`src/rtl/oam_dma.sv`:
```
// Sprite-memory DMA: a CPU write to 16'h4014 halts the CPU and copies the
// 256-byte page {page,8'h00..8'hFF} into the register at 16'h2004.
module oam_dma (
    input  logic        clk_ph1,
    input  logic        rst,
    input  logic [15:0] cpu_addr,
    input  logic [7:0]  cpu_dout,
    input  logic        cpu_rw,
    output logic        cpu_rdy,
    output logic        bus_sel,
    output logic [15:0] mem_addr,
    output logic        mem_rw,
    output logic [7:0]  mem_dout,
    input  logic [7:0]  mem_din
);

    localparam logic [15:0] TRIGGER_ADDR = 16'h4014;
    localparam logic [15:0] DEST_ADDR    = 16'h2004;

    typedef enum logic [2:0] {
        IDLE,
        HALT,
        ALIGN,
        READ,
        WRITE
    } state_t;

    state_t     state_q, state_d;
    logic       parity_q, parity_d;
    logic [7:0] page_q, page_d;
    logic [7:0] index_q, index_d;
    logic [7:0] data_q, data_d;

    always_ff @(posedge clk_ph1 or negedge rst) begin
        if (!rst) begin
            state_q  <= IDLE;
            parity_q <= 1'b0;
            page_q   <= 8'h00;
            index_q  <= 8'h00;
            data_q   <= 8'h00;
        end else begin
            state_q  <= state_d;
            parity_q <= parity_d;
            page_q   <= page_d;
            index_q  <= index_d;
            data_q   <= data_d;
        end
    end

    // HALT on an even cycle inserts ALIGN so every READ lands on parity 0.
    always_comb begin
        state_d  = state_q;
        parity_d = ~parity_q;
        page_d   = page_q;
        index_d  = index_q;
        data_d   = data_q;
        case (state_q)
            IDLE: begin
                if (!cpu_rw && (cpu_addr == TRIGGER_ADDR)) begin
                    page_d  = cpu_dout;
                    index_d = 8'h00;
                    state_d = HALT;
                end
            end
            HALT:  state_d = parity_q ? READ : ALIGN;
            ALIGN: state_d = READ;
            READ: begin
                data_d  = mem_din;
                state_d = WRITE;
            end
            WRITE: begin
                index_d = index_q + 8'h01;
                state_d = (index_q == 8'hFF) ? IDLE : READ;
            end
            default: state_d = IDLE;
        endcase
    end

    // Outputs decode registered state only, so no CPU input reaches them.
    always_comb begin
        cpu_rdy  = 1'b0;
        bus_sel  = 1'b1;
        mem_addr = 16'h0000;
        mem_rw   = 1'b1;
        mem_dout = 8'h00;
        case (state_q)
            IDLE: begin
                cpu_rdy = 1'b1;
                bus_sel = 1'b0;
            end
            READ:  mem_addr = {page_q, index_q};
            WRITE: begin
                mem_addr = DEST_ADDR;
                mem_rw   = 1'b0;
                mem_dout = data_q;
            end
            default: ;
        endcase
    end

endmodule

```
`config.mk`:
```
export PLATFORM = asap7
export DESIGN_NAME = oam_dma
export DESIGN_NICKNAME = d
export VERILOG_FILES = /design/src/rtl/oam_dma.sv
export SDC_FILE = /design/constraint.sdc
export NUM_CORES = 1
export LEC_CHECK = 0
export BUFFER_PORTS_ARGS = -buffer_cell BUFx2_ASAP7_75t_R
export CAP_MARGIN = 25
export CORE_MARGIN = 1.5
export CORE_UTILIZATION = 40
export CORNER = BC
export CTS_CLUSTER_DIAMETER = 5
export CTS_CLUSTER_SIZE = 16
export DETAILED_ROUTE_END_ITERATION = 8
export HOLD_SLACK_MARGIN = 6.0
export PLACE_DENSITY = 0.72
export SLEW_MARGIN = 20
export SYNTH_ARGS = -nofsm -noshare
export SYNTH_HDL_FRONTEND = slang
export SYNTH_SLANG_ARGS = --single-unit
```
`constraint.sdc`:
```
# times in ps, capacitances in fF
create_clock -name clk_ph1 -period 190 [get_ports clk_ph1]
set_input_delay 28.5 -clock clk_ph1 [delete_from_list [all_inputs] [get_ports clk_ph1]]
set_output_delay 28.5 -clock clk_ph1 [all_outputs]
set_load 2 [all_outputs]
```
# [Word-level counts from Yosys, hierarchy flattened]
# Index checks and enable logic that the tools add are counted.
[classes] n_addsub=1 eq_ne=7 muxes=11 bitwise_logic=1 reduce_logical=6
[ops] operator="$pmux 16 s2" count=1
[ops] operator="$eq 16x15->1 const B" count=1
[ops] operator="$mux 8" count=2
[ops] operator="$pmux 8 s2" count=1
[ops] operator="$pmux 3 s5" count=1
[ops] operator="$add 8x1->8 const B" count=1
[ops] operator="$eq 8x8->1 const B" count=1
[ops] operator="$eq 3x2->1 const B" count=2
[ops] operator="$mux 1" count=4
[ops] operator="$reduce_and 2->1" count=2
[ops] operator="$eq 3x1->1 const B" count=1
[ops] operator="$eq 3x3->1 const B" count=1
[ops] operator="$logic_not 3->1" count=1
[ops] operator="$mux 3" count=1
[ops] operator="$mux 2" count=1
[ops] operator="$ne 2x2->1 const B" count=1
[ops] operator="$reduce_bool 2->1" count=1
[ops] operator="$logic_and 1x1->1" count=1
[ops] operator="$logic_not 1->1" count=1
[ops] operator="$not 1->1" count=1
[word_totals] register_bits=28 output_inout_bits=27

# [Longest topological paths before layout]
# Gate-level depths: netlist (run 1).
[logic_depth] word_depth=4 ltp_mapped=6 depth_no_buf=5

# [Worst setup path after synthesis (run 1)]
# Ideal clock, no wire load.
[synth_timing] path_type="reg-to-output" start="reg state_q[0]" end="out mem_dout[0]" arrival_ps=166.9 slack_ps=-5.4 stages_incl_launch_ff=6 cell_sequence="DFFASRHQNx1 > AND2x2 > AND2x2 > INVx1 > BUFx2 > NOR2x1"
[synth_via] elab_chain_cells=2
[synth_rtl] item="start, declared" line="28" text="state_t state_q, state_d;"
[synth_rtl] item="start signal, assigned" line="42" text="state_q <= state_d;"
[synth_rtl] item="$eq 3x3->1" line="86" text="case (state_q)"
[synth_rtl] item="$mux 8" line="86"
[synth_rtl] item="end, declared" line="13" text="output logic [7:0] mem_dout,"
# No other way between the ends.

# [Worst setup path in the final report (run 1)]
[layout_timing] start="reg state_q[0]" end="out mem_addr[11]"
[layout_via] elab_chain_cells=2 elab_cells_between_ends=3 cone_classes="2 x eq/ne; 1 x mux"
[layout_rtl] item="$eq 3x3->1 / $eq 3x2->1 (equally long branches)" line="86"
[layout_rtl] item="$pmux 16 s2 (*)" line="86"
[layout_rtl] item="end, declared" line="11" text="output logic [15:0] mem_addr,"
# Mark *: on every way between the ends. The rest lies on a longest branch, timed or not.

==> flow_metrics.env, run 1 <==
export IMPL_share_comb_of_total_power=0.608
export IMPL_place_congestion=0.510
export IMPL_via_count=2092
export IMPL_setup_violations=26
export IMPL_slew_viol_final=0
export IMPL_path_max_fanout=7
export IMPL_areaGrowthSynthToFinish_pct=50.1
export IMPL_cts_buffer_depth=2
export IMPL_htreeDepth=1
export IMPL_ys_flop_type="DFFASRHQNx1"
export IMPL_fp_dieW_um=10.8
export IMPL_synth_seq_cells=28
export IMPL_worstSetupStartpointType="flop"
export IMPL_initial_core_util=0.416
export IMPL_worstMarginPinSlew_ps=90.1
export IMPL_drv_cap=0
export IMPL_cp_slowest_cell="DFFASRHQNx1"
export IMPL_cts_inserted_buffers=3
export IMPL_async_flop_share=1.00
export IMPL_synth_cells=182
export IMPL_rsz0062_at_grt="yes"
export IMPL_coreArea_um2=58.8
export IMPL_critPathKind="flop to primary output"
export IMPL_wl_per_cell_um=1.59
export IMPL_post_route_period_util=1.10
export IMPL_cts_sinks=28
export IMPL_finalHoldViolations=0
export IMPL_fin_skew_ps=3.59
export IMPL_grt_pass1_vias=1999
export IMPL_ys_top_cells_by_count="INVx1 (31), DFFASRHQNx1 (28), NOR2x1 (19)"
export IMPL_grt_overflow=0
export IMPL_diodes=0
export IMPL_io_pins=62
export IMPL_synth_area_leaders="DFFASRHQNx1 (43%), NOR2x1 (6.8%), AND2x2 (6.4%)"
export IMPL_p_sw_uw=412
export IMPL_swShare=0.398
export IMPL_rows=28
export IMPL_violations="setup timing"
export IMPL_pwr_share_seq=0.300
export IMPL_layout_drive_gt1_share=0.500
export IMPL_crit_family="flip-flops"
export IMPL_grt_pass1_wl_um=922
export IMPL_critPathMaxStageDelay_ps=57
export IMPL_synth_most_common_cell="INVx1"
export IMPL_grt_max_degree=29
export IMPL_post_route_drc_count=0
export IMPL_clock_power_share=0.092
export IMPL_fin_ws_ps=-19.8
export IMPL_yosysTopAreaCell="DFFASRHQNx1"
export IMPL_hpwlAfterDp_um=431
export IMPL_fin_area_um2=36.7
export IMPL_worstSkewPairLatency_ps=38
export IMPL_run_status="finished with violations"
export IMPL_period_needed_ps=210
export IMPL_min_path_type="input pin to async pin"
export IMPL_yosysWarnings=1
export IMPL_fmaxAchievable_mhz=4770
export IMPL_syn_area_per_cell_um2=0.135
export IMPL_timing_critical_path_buf_inv=3
export IMPL_root_buffer="BUFx2"
export IMPL_leakagePower_nw=22.2
export IMPL_yosysSeqAreaShare=0.434
export IMPL_cts_tree="built"
export IMPL_ys_types=27
export IMPL_critical_path_required_ps=162
export IMPL_postRouteAntennaNets=0
export IMPL_io_buffers=61
export IMPL_fp_dieArea_um2=117
export IMPL_p_int_uw=624
export IMPL_ir_drop_mv=6.74
export IMPL_post_dp_cell_area_um2=32.5
export IMPL_arrival_ps=181
export IMPL_routed_wl_um=571
export IMPL_worstPathCellList="INVx1, AND3x4, BUFx6f, AND2x2, BUFx3"
export IMPL_drt_iter0_drc=37
export IMPL_die_y_um=10.8
export IMPL_synth_top_area_frac=0.434
export IMPL_crit_path_end_kind="primary output"
export IMPL_dr_pass1_iters=4
export IMPL_relSlewSlack=0.718
export IMPL_drt_vias_per_instance=5.84
export IMPL_clk_pin_slew_ps=36
export IMPL_p_per_area_nw_per_um2=28200
export IMPL_finish_utilization=0.625
export IMPL_finalNetCount=338
export IMPL_grt_use_total=0.0615
export IMPL_syn_area_um2=24.5
[cells in the final DEF, fill, tap and decap left out, types with 4 or more instances in the layout]
cell type,synthesis,final
BUFx3,0,40
AO21x1,14,14
OA21x2,11,11
BUFx2,9,46
TIEHIx1,1,28
BUFx6f,1,16
DFFASRHQNx1,28,28
OR5x1,10,10
AND3x1,5,4
INVx1,31,29
AND2x4,0,9
OR4x1,7,7
NOR2x2,0,4
NOR2x1,19,15
AND2x2,18,9
[per-layer routing]
metal / global-route usage / vias up / wire length, µm / part of all wire
M1: - / 830 / - / -
M2: 0.131 / 1114 / 219 / 0.38
M3: 0.126 / 127 / 269 / 0.47
M4: 0.0252 / 21 / 67 / 0.12
M5: 0.0169 / 0 / 16 / 0.028
M6: 0 / 0 / 0 / 0
M7: 0 / - / 0 / 0
[power by group through the flow]
| stage | clock network (mW) | logic, mW | registers, mW |
|---|---|---|---|
| 2_1_floorplan | 0 | 0.330 | 0.313 |
| 4_1_cts | 0.0959 | 0.612 | 0.308 |
| 3_5_place_dp | 0 | 0.466 | 0.313 |
| 6_report | 0.0950 | 0.630 | 0.311 |
| 5_1_grt | 0.102 | 0.657 | 0.314 |
| 3_3_place_gp | 0 | 0.463 | 0.312 |
[timing repair]
action	in CTS	in global routing
resized for setup	63	9
pin swaps	3	2
hold endpoints to repair	36	0
endpoints found under the setup margin	27	32
hold buffers	9	0
gates cloned	2	0
setup buffers	9	2
[kinds of logic after synthesis]
kind of cell	share of synthesized area
xor gates and xnor gates	0.00655
AOI/OAI and AO/OA	0.178
and+or+nand+nor	0.292
buffers and inverters	0.0881
DFF	0.434
other	0.00179
[registers in the layout (all words and copies together), names as in the netlist]
name / flops
index_q: 8
parity_q: 1
state_q: 3
data_q: 8
page_q: 8
[final timing paths]
path	start	end	slack (ps)	depth (start not counted)
setup / recovery	state_q[0]$_DFFE_PN0P_	mem_addr[11]	-20	5
hold / removal	rst	data_q[3]$_DFFE_PN0P_	8	2
setup reg to reg	state_q[0]$_DFFE_PN0P_	page_q[1]$_DFFE_PN0P_	6	6
hold reg to reg	parity_q$_DFF_PN0_	parity_q$_DFF_PN0_	30	0
max in group asynchronous	rst	index_q[7]$_DFFE_PN0P_	158	2
min in group clk_ph1	mem_din[6]	data_q[6]$_DFFE_PN0P_	10	3
[final cells by class]
class / count / area [µm²]
fillers: 301 / 22.0
well taps: 56 / 1.63
inverters: 31 / 1.41
clock inverters: 1 / 0.0729
clock buffers: 3 / 0.219
tie cells: 28 / 1.22
repair buffers: 99 / 8.97
multi-input cells: 112 / 12.6
flip-flops and latches: 28 / 10.6
[through the flow]
step | std cells | hold slack (ps) | power [mW] | setup WS (ps) | setup TNS, ps
final | 358 | 8.07 | 1.04 | -19.8 | -416
after global routing | 358 | 7.59 | 1.07 | -25.9 | -560
after CTS | 356 | 9.57 | 1.02 | -20.5 | -429
after detailed placement | 332 | 30.4 | 0.779 | 12.0 | 0
after global placement | 332 | 30.0 | 0.776 | 12.1 | 0
after floorplan | 209 | 11.6 | 0.643 | 2.04 | 0
[worst reg2reg max path: stages, from the launching register on]
cell and delay (ps):
DFFASRHQNx1 56, AND2x4 20, BUFx6f 14, NAND2x2 8
INVx2 6, AND5x1 43, OA21x2 25
Note: power is estimated with default switching activity, not from simulation.
==> inputs of run 2 (changes only) <==
RECOVER_POWER = 100   (was unset)
REMOVE_ABC_BUFFERS = 1   (was unset)
==> run 2 against run 1 <==
Compared with the run above:
- the flow still finishes with violations (setup timing)
- maximum frequency rose by 1.3%
- via count rose by 2.4%
- hold slack got worse by 1.2 ps
- first-iteration DRC count fell by 5.4%
- sequential power barely moved
- global-route usage rose by 0.086 points
- sequential cell count did not move
- final area fell by 0.36%
- critical endpoint is now mem_addr[13]
- largest power group unchanged
==> flow_metrics.env, run 2 (synthesis results as in run 1) <==
export IMPL_run_status="finished with violations"
export IMPL_violations="setup timing"
export IMPL_worstSetupStartpointType="flop"
export IMPL_finalNetCount=340
export IMPL_cts_sinks=28
export IMPL_critical_path_required_ps=162
export IMPL_wl_per_cell_um=1.64
export IMPL_post_route_drc_count=0
export IMPL_arrival_ps=179
export IMPL_diodes=0
export IMPL_coreArea_um2=58.8
export IMPL_p_per_area_nw_per_um2=29000
export IMPL_critPathMaxStageDelay_ps=54
export IMPL_layout_commonest_cell="BUFx2"
export IMPL_rows=28
export IMPL_worstPathCellList="AND2x4, AND2x4, BUFx3, AO21x1, BUFx3"
export IMPL_m2Wirelength_um=201
export IMPL_grt_max_degree=29
export IMPL_cts_inserted_buffers=3
export IMPL_drt_vias_per_instance=5.95
export IMPL_htreeDepth=1
export IMPL_io_buffers=61
export IMPL_dr_pass1_iters=3
export IMPL_worstMarginPinSlew_ps=90.6
export IMPL_min_path_type="input pin to async pin"
export IMPL_post_dp_cell_area_um2=32.3
export IMPL_path_max_fanout=6
export IMPL_postRouteAntennaNets=0
export IMPL_root_buffer="BUFx2"
export IMPL_instances_no_fill=360
export IMPL_setup_violations=26
export IMPL_fin_ws_ps=-17.2
export IMPL_period_needed_ps=207
export IMPL_ir_drop_mv=8.26
export IMPL_clk_pin_slew_ps=37
export IMPL_relSlewSlack=0.717
export IMPL_slew_viol_final=0
export IMPL_layout_drive_gt1_share=0.510
export IMPL_initial_core_util=0.416
export IMPL_fp_dieArea_um2=117
export IMPL_via_count=2143
export IMPL_rr_worst_depth=7
export IMPL_place_congestion=0.520
export IMPL_m4_length_um=55
export IMPL_fin_skew_ps=4.67
export IMPL_timing_critical_path_buf_inv=2
export IMPL_areaGrowthSynthToFinish_pct=49.6
export IMPL_cts_buffer_depth=2
export IMPL_routed_wl_um=591
export IMPL_fp_dieW_um=10.8
export IMPL_critPathKind="flop to primary output"
export IMPL_crit_path_end_kind="primary output"
export IMPL_leakagePower_nw=21.6
export IMPL_cp_slowest_cell="DFFASRHQNx1"
export IMPL_rsz0062_at_grt="yes"
export IMPL_drt_iter0_drc=35
export IMPL_worstSkewPairLatency_ps=40
export IMPL_grt_use_total=0.0624
export IMPL_grt_pass1_vias=2042
export IMPL_place_inst=330
export IMPL_grt_pass1_wl_um=934
export IMPL_drv_cap=0
export IMPL_largest_registers="data_q x8, index_q x8, page_q x8"
export IMPL_cts_tree="built"
export IMPL_finalHoldViolations=0
export IMPL_cp_depth=5
export IMPL_grt_overflow=0
export IMPL_fillers=316
export IMPL_top_layer="M5"
export IMPL_fmaxAchievable_mhz=4830
export IMPL_hpwlAfterDp_um=445
export IMPL_finish_utilization=0.623
export IMPL_fin_area_um2=36.6
export IMPL_wl_m3_um=290
export IMPL_setup_tns_ps=-381
export IMPL_post_route_period_util=1.09
export IMPL_io_pins=62
export IMPL_crit_family="flip-flops"
export IMPL_die_y_um=10.8
export IMPL_mostFrequentLayoutCells="BUFx2 (47), BUFx3 (43), INVx1 (29)"
==> run 2: power breakdown <==
part / internal (mW) / leakage, nW / switching (mW)
registers: 0.253 / 3.08 / 0.0601
logic: 0.362 / 18.3 / 0.292
clock network: 0.0251 / 0.179 / 0.0698
==> run 2: path summary, 6_finish.rpt <==
| check | startpoint | end | slack (ps) |
|---|---|---|---|
| worst max-delay path | state_q[0]$_DFFE_PN0P_ | mem_addr[13] | -17 |
| worst min-delay path | rst | data_q[5]$_DFFE_PN0P_ | 7 |
| worst max register to register | state_q[0]$_DFFE_PN0P_ | page_q[3]$_DFFE_PN0P_ | 13 |
| worst min register to register | parity_q$_DFF_PN0_ | parity_q$_DFF_PN0_ | 29 |
| max in group asynchronous | rst | page_q[4]$_DFFE_PN0P_ | 159 |
| min in group clk_ph1 | mem_din[7] | data_q[7]$_DFFE_PN0P_ | 9 |
==> run 2: per-stage QoR <==
step | hold slack (ps) | total power, mW | setup WS (ps)
final | 6.82 | 1.06 | -17.2
after global routing | 6.94 | 1.10 | -21.6
after CTS | 8.73 | 0.998 | -18.5
after detailed placement | 29.4 | 0.771 | 12.5
after global placement | 29.4 | 0.765 | 13.9
after floorplan | 11.6 | 0.624 | -16.5
==> run 2: per-layer routing <==
layer	GRT usage	vias up
M6	0	0
M1	-	834
M4	0.0156	45
M2	0.130	1119
M7	0	-
M5	0.0312	0
M3	0.127	145
==> run 2: worst register-to-register path: cells and delay by family (launching register included) <==
kind / cells / stage delay (ps)
compound gates: 1 / 16
simple gates: 3 / 49
buf+inv: 3 / 44
flops: 1 / 54
==> run 2: final cells by class <==
class | instances | area (µm²) | area share
well taps | 56 | 1.63 | 0.0446
flip-flops and latches | 28 | 10.6 | 0.290
inverters | 31 | 1.41 | 0.0386
multi-input cells | 112 | 12.4 | 0.339
clock buffers | 3 | 0.219 | 0.00597
tie cells | 28 | 1.22 | 0.0335
clock inverters | 1 | 0.0729 | 0.00199
repair buffers | 101 | 9.01 | 0.246
==> run 2: timing repair <==
item,in CTS,in global routing
setup buffers,11,6
gates resized for setup,45,16
hold buffers,9,0
gates cloned,2,0
endpoints found under the setup margin,27,36
pin swaps,1,4
hold endpoints to repair,36,0
==> inputs of run 3 (changes only) <==
CORE_UTILIZATION = 50   (was 40)
PLACE_DENSITY = 0.85   (was 0.72)
==> run 3 against run 2 <==
Compared with the run above:
- the flow still finishes with violations (setup timing)
- via count increased by 2.0%
- register-to-register slack worse by 9.8 ps
- non-clock buffer count decreased by 2
- critical path type unchanged
- largest cell class unchanged
- highest routed layer unchanged
==> flow_metrics.env, run 3 (synthesis results as in run 1) <==
export IMPL_run_status="finished with violations"
export IMPL_violations="setup timing"
export IMPL_cts_tree="built"
export IMPL_largest_registers="data_q x8, index_q x8, page_q x8"
export IMPL_hold_slack_ps=7.29
export IMPL_fp_dieW_um=10.0
export IMPL_wl_per_cell_um=1.72
export IMPL_critPathMaxStageDelay_ps=57
export IMPL_clk_pin_slew_ps=32
export IMPL_min_path_type="input pin to async pin"
export IMPL_cts_inserted_buffers=3
export IMPL_grt_overflow=0
export IMPL_worstMarginPinSlew_ps=95.8
export IMPL_finalNetCount=338
export IMPL_fmaxAchievable_mhz=4890
export IMPL_fillers=212
export IMPL_rr_worst_depth=8
export IMPL_io_buffers=61
export IMPL_cts_buffer_depth=2
export IMPL_finalHoldViolations=0
export IMPL_grt_max_degree=29
export IMPL_worstSkewPairLatency_ps=37
export IMPL_path_max_fanout=5
export IMPL_areaGrowthSynthToFinish_pct=50.3
export IMPL_layout_commonest_cell="BUFx2"
export IMPL_critPathKind="flop to primary output"
export IMPL_post_route_drc_count=0
export IMPL_root_buffer="BUFx2"
export IMPL_setup_tns_ps=-320
export IMPL_crit_family="flip-flops"
export IMPL_finish_utilization=0.783
export IMPL_io_pins=62
export IMPL_htreeDepth=1
export IMPL_relSlewSlack=0.701
export IMPL_arrival_ps=176
export IMPL_period_needed_ps=205
export IMPL_routed_wl_um=603
export IMPL_via_count=2185
export IMPL_layout_drive_gt1_share=0.492
export IMPL_cp_slowest_cell="DFFASRHQNx1"
export IMPL_grt_pass1_wl_um=934
export IMPL_worstPathCellList="INVx1, AND2x4, INVx3, BUFx6f, NOR2x1, BUFx3"
export IMPL_p_per_area_nw_per_um2=28300
export IMPL_drv_cap=0
export IMPL_mostFrequentLayoutCells="BUFx2 (47), BUFx3 (34), INVx1 (28), DFFASRHQNx1 (28), TIEHIx1 (28)"
export IMPL_rows=25
export IMPL_post_route_period_util=1.08
export IMPL_cts_sinks=28
export IMPL_die_y_um=10.0
export IMPL_crit_path_end_kind="primary output"
export IMPL_drt_iter0_drc=26
export IMPL_diodes=0
export IMPL_fin_ws_ps=-14.6
export IMPL_m2Wirelength_um=195
export IMPL_fp_dieArea_um2=99.9
export IMPL_rsz0062_at_grt="yes"
export IMPL_grt_pass1_vias=2086
export IMPL_worstSetupStartpointType="flop"
export IMPL_place_congestion=0.505
export IMPL_initial_core_util=0.521
export IMPL_postRouteAntennaNets=0
export IMPL_timing_critical_path_buf_inv=4
export IMPL_slew_viol_final=0
export IMPL_m4_length_um=71
export IMPL_setup_violations=26
export IMPL_hpwlAfterDp_um=452
export IMPL_register_area_um2=10.6
export IMPL_grt_use_total=0.0720
export IMPL_leakagePower_nw=22.7
export IMPL_fin_skew_ps=3.25
export IMPL_ir_drop_mv=7.35
export IMPL_critical_path_required_ps=162
export IMPL_drt_vias_per_instance=6.23
export IMPL_cp_depth=6
export IMPL_coreArea_um2=47.0
export IMPL_wl_m3_um=300
export IMPL_multi_input_area_um2=12.7
export IMPL_dr_pass1_iters=3
[run 3: cell types whose count changed in the layout (fill, tap and decap cells not counted), sizes merged]
cell	change
INV	-1
BUF	-2
[run 3: repair_timing]
item / CTS / global route
endpoints found under the hold margin: 36 / 0
hold buffers: 9 / 0
pin swaps: 2 / 9
cloned: 2 / 0
setup buffers: 8 / 4
resized for setup: 48 / 37
setup endpoints to repair: 26 / 28
[run 3: worst paths after layout]
| path | slack, ps | to | startpoint |
|---|---|---|---|
| worst max-delay path | -15 | mem_dout[6] | state_q[2]$_DFFE_PN0P_ |
| worst min-delay path | 7 | page_q[6]$_DFFE_PN0P_ | rst |
| worst max register to register | 4 | page_q[3]$_DFFE_PN0P_ | state_q[1]$_DFFE_PN0P_ |
| worst min register to register | 30 | parity_q$_DFF_PN0_ | parity_q$_DFF_PN0_ |
| max in group asynchronous | 155 | data_q[0]$_DFFE_PN0P_ | rst |
| min in group clk_ph1 | 12 | data_q[5]$_DFFE_PN0P_ | mem_din[5] |
[run 3: area by class of cell]
type,count,share of cell area
timing repair buffer,99,0.250
inverter,31,0.0384
clock buffer,3,0.00594
tap,50,0.0396
sequential,28,0.288
tie,28,0.0333
multi-input combinational,112,0.344
[run 3: power breakdown]
group | internal, mW | switching (mW) | total [mW]
Combinational | 0.354 | 0.296 | 0.650
Clock | 0.0218 | 0.0629 | 0.0847
Sequential | 0.253 | 0.0525 | 0.306
Total | 0.629 | 0.411 | 1.04
[run 3: stage by stage]
| stage | area, µm² | setup WS, ps | total power, mW | std cells |
|---|---|---|---|---|
| 3_5_place_dp | 32.3 | 12.5 | 0.781 | 326 |
| 3_3_place_gp | 32.3 | 14.8 | 0.774 | 326 |
| 5_1_grt | 36.8 | -19.4 | 1.07 | 351 |
| 4_1_cts | 35.3 | -13.7 | 0.975 | 348 |
| 6_report | 36.8 | -14.6 | 1.04 | 351 |
| 2_1_floorplan | 24.9 | -16.5 | 0.624 | 199 |
[run 3: metal layers]
layer	global-route usage	part of all wire	vias up
M1	-	-	829
M2	0.140	0.32	1138
M3	0.154	0.50	180
M4	0.0237	0.12	38
M5	0.0296	0.060	0
M6	0	0	0
M7	0	0	-
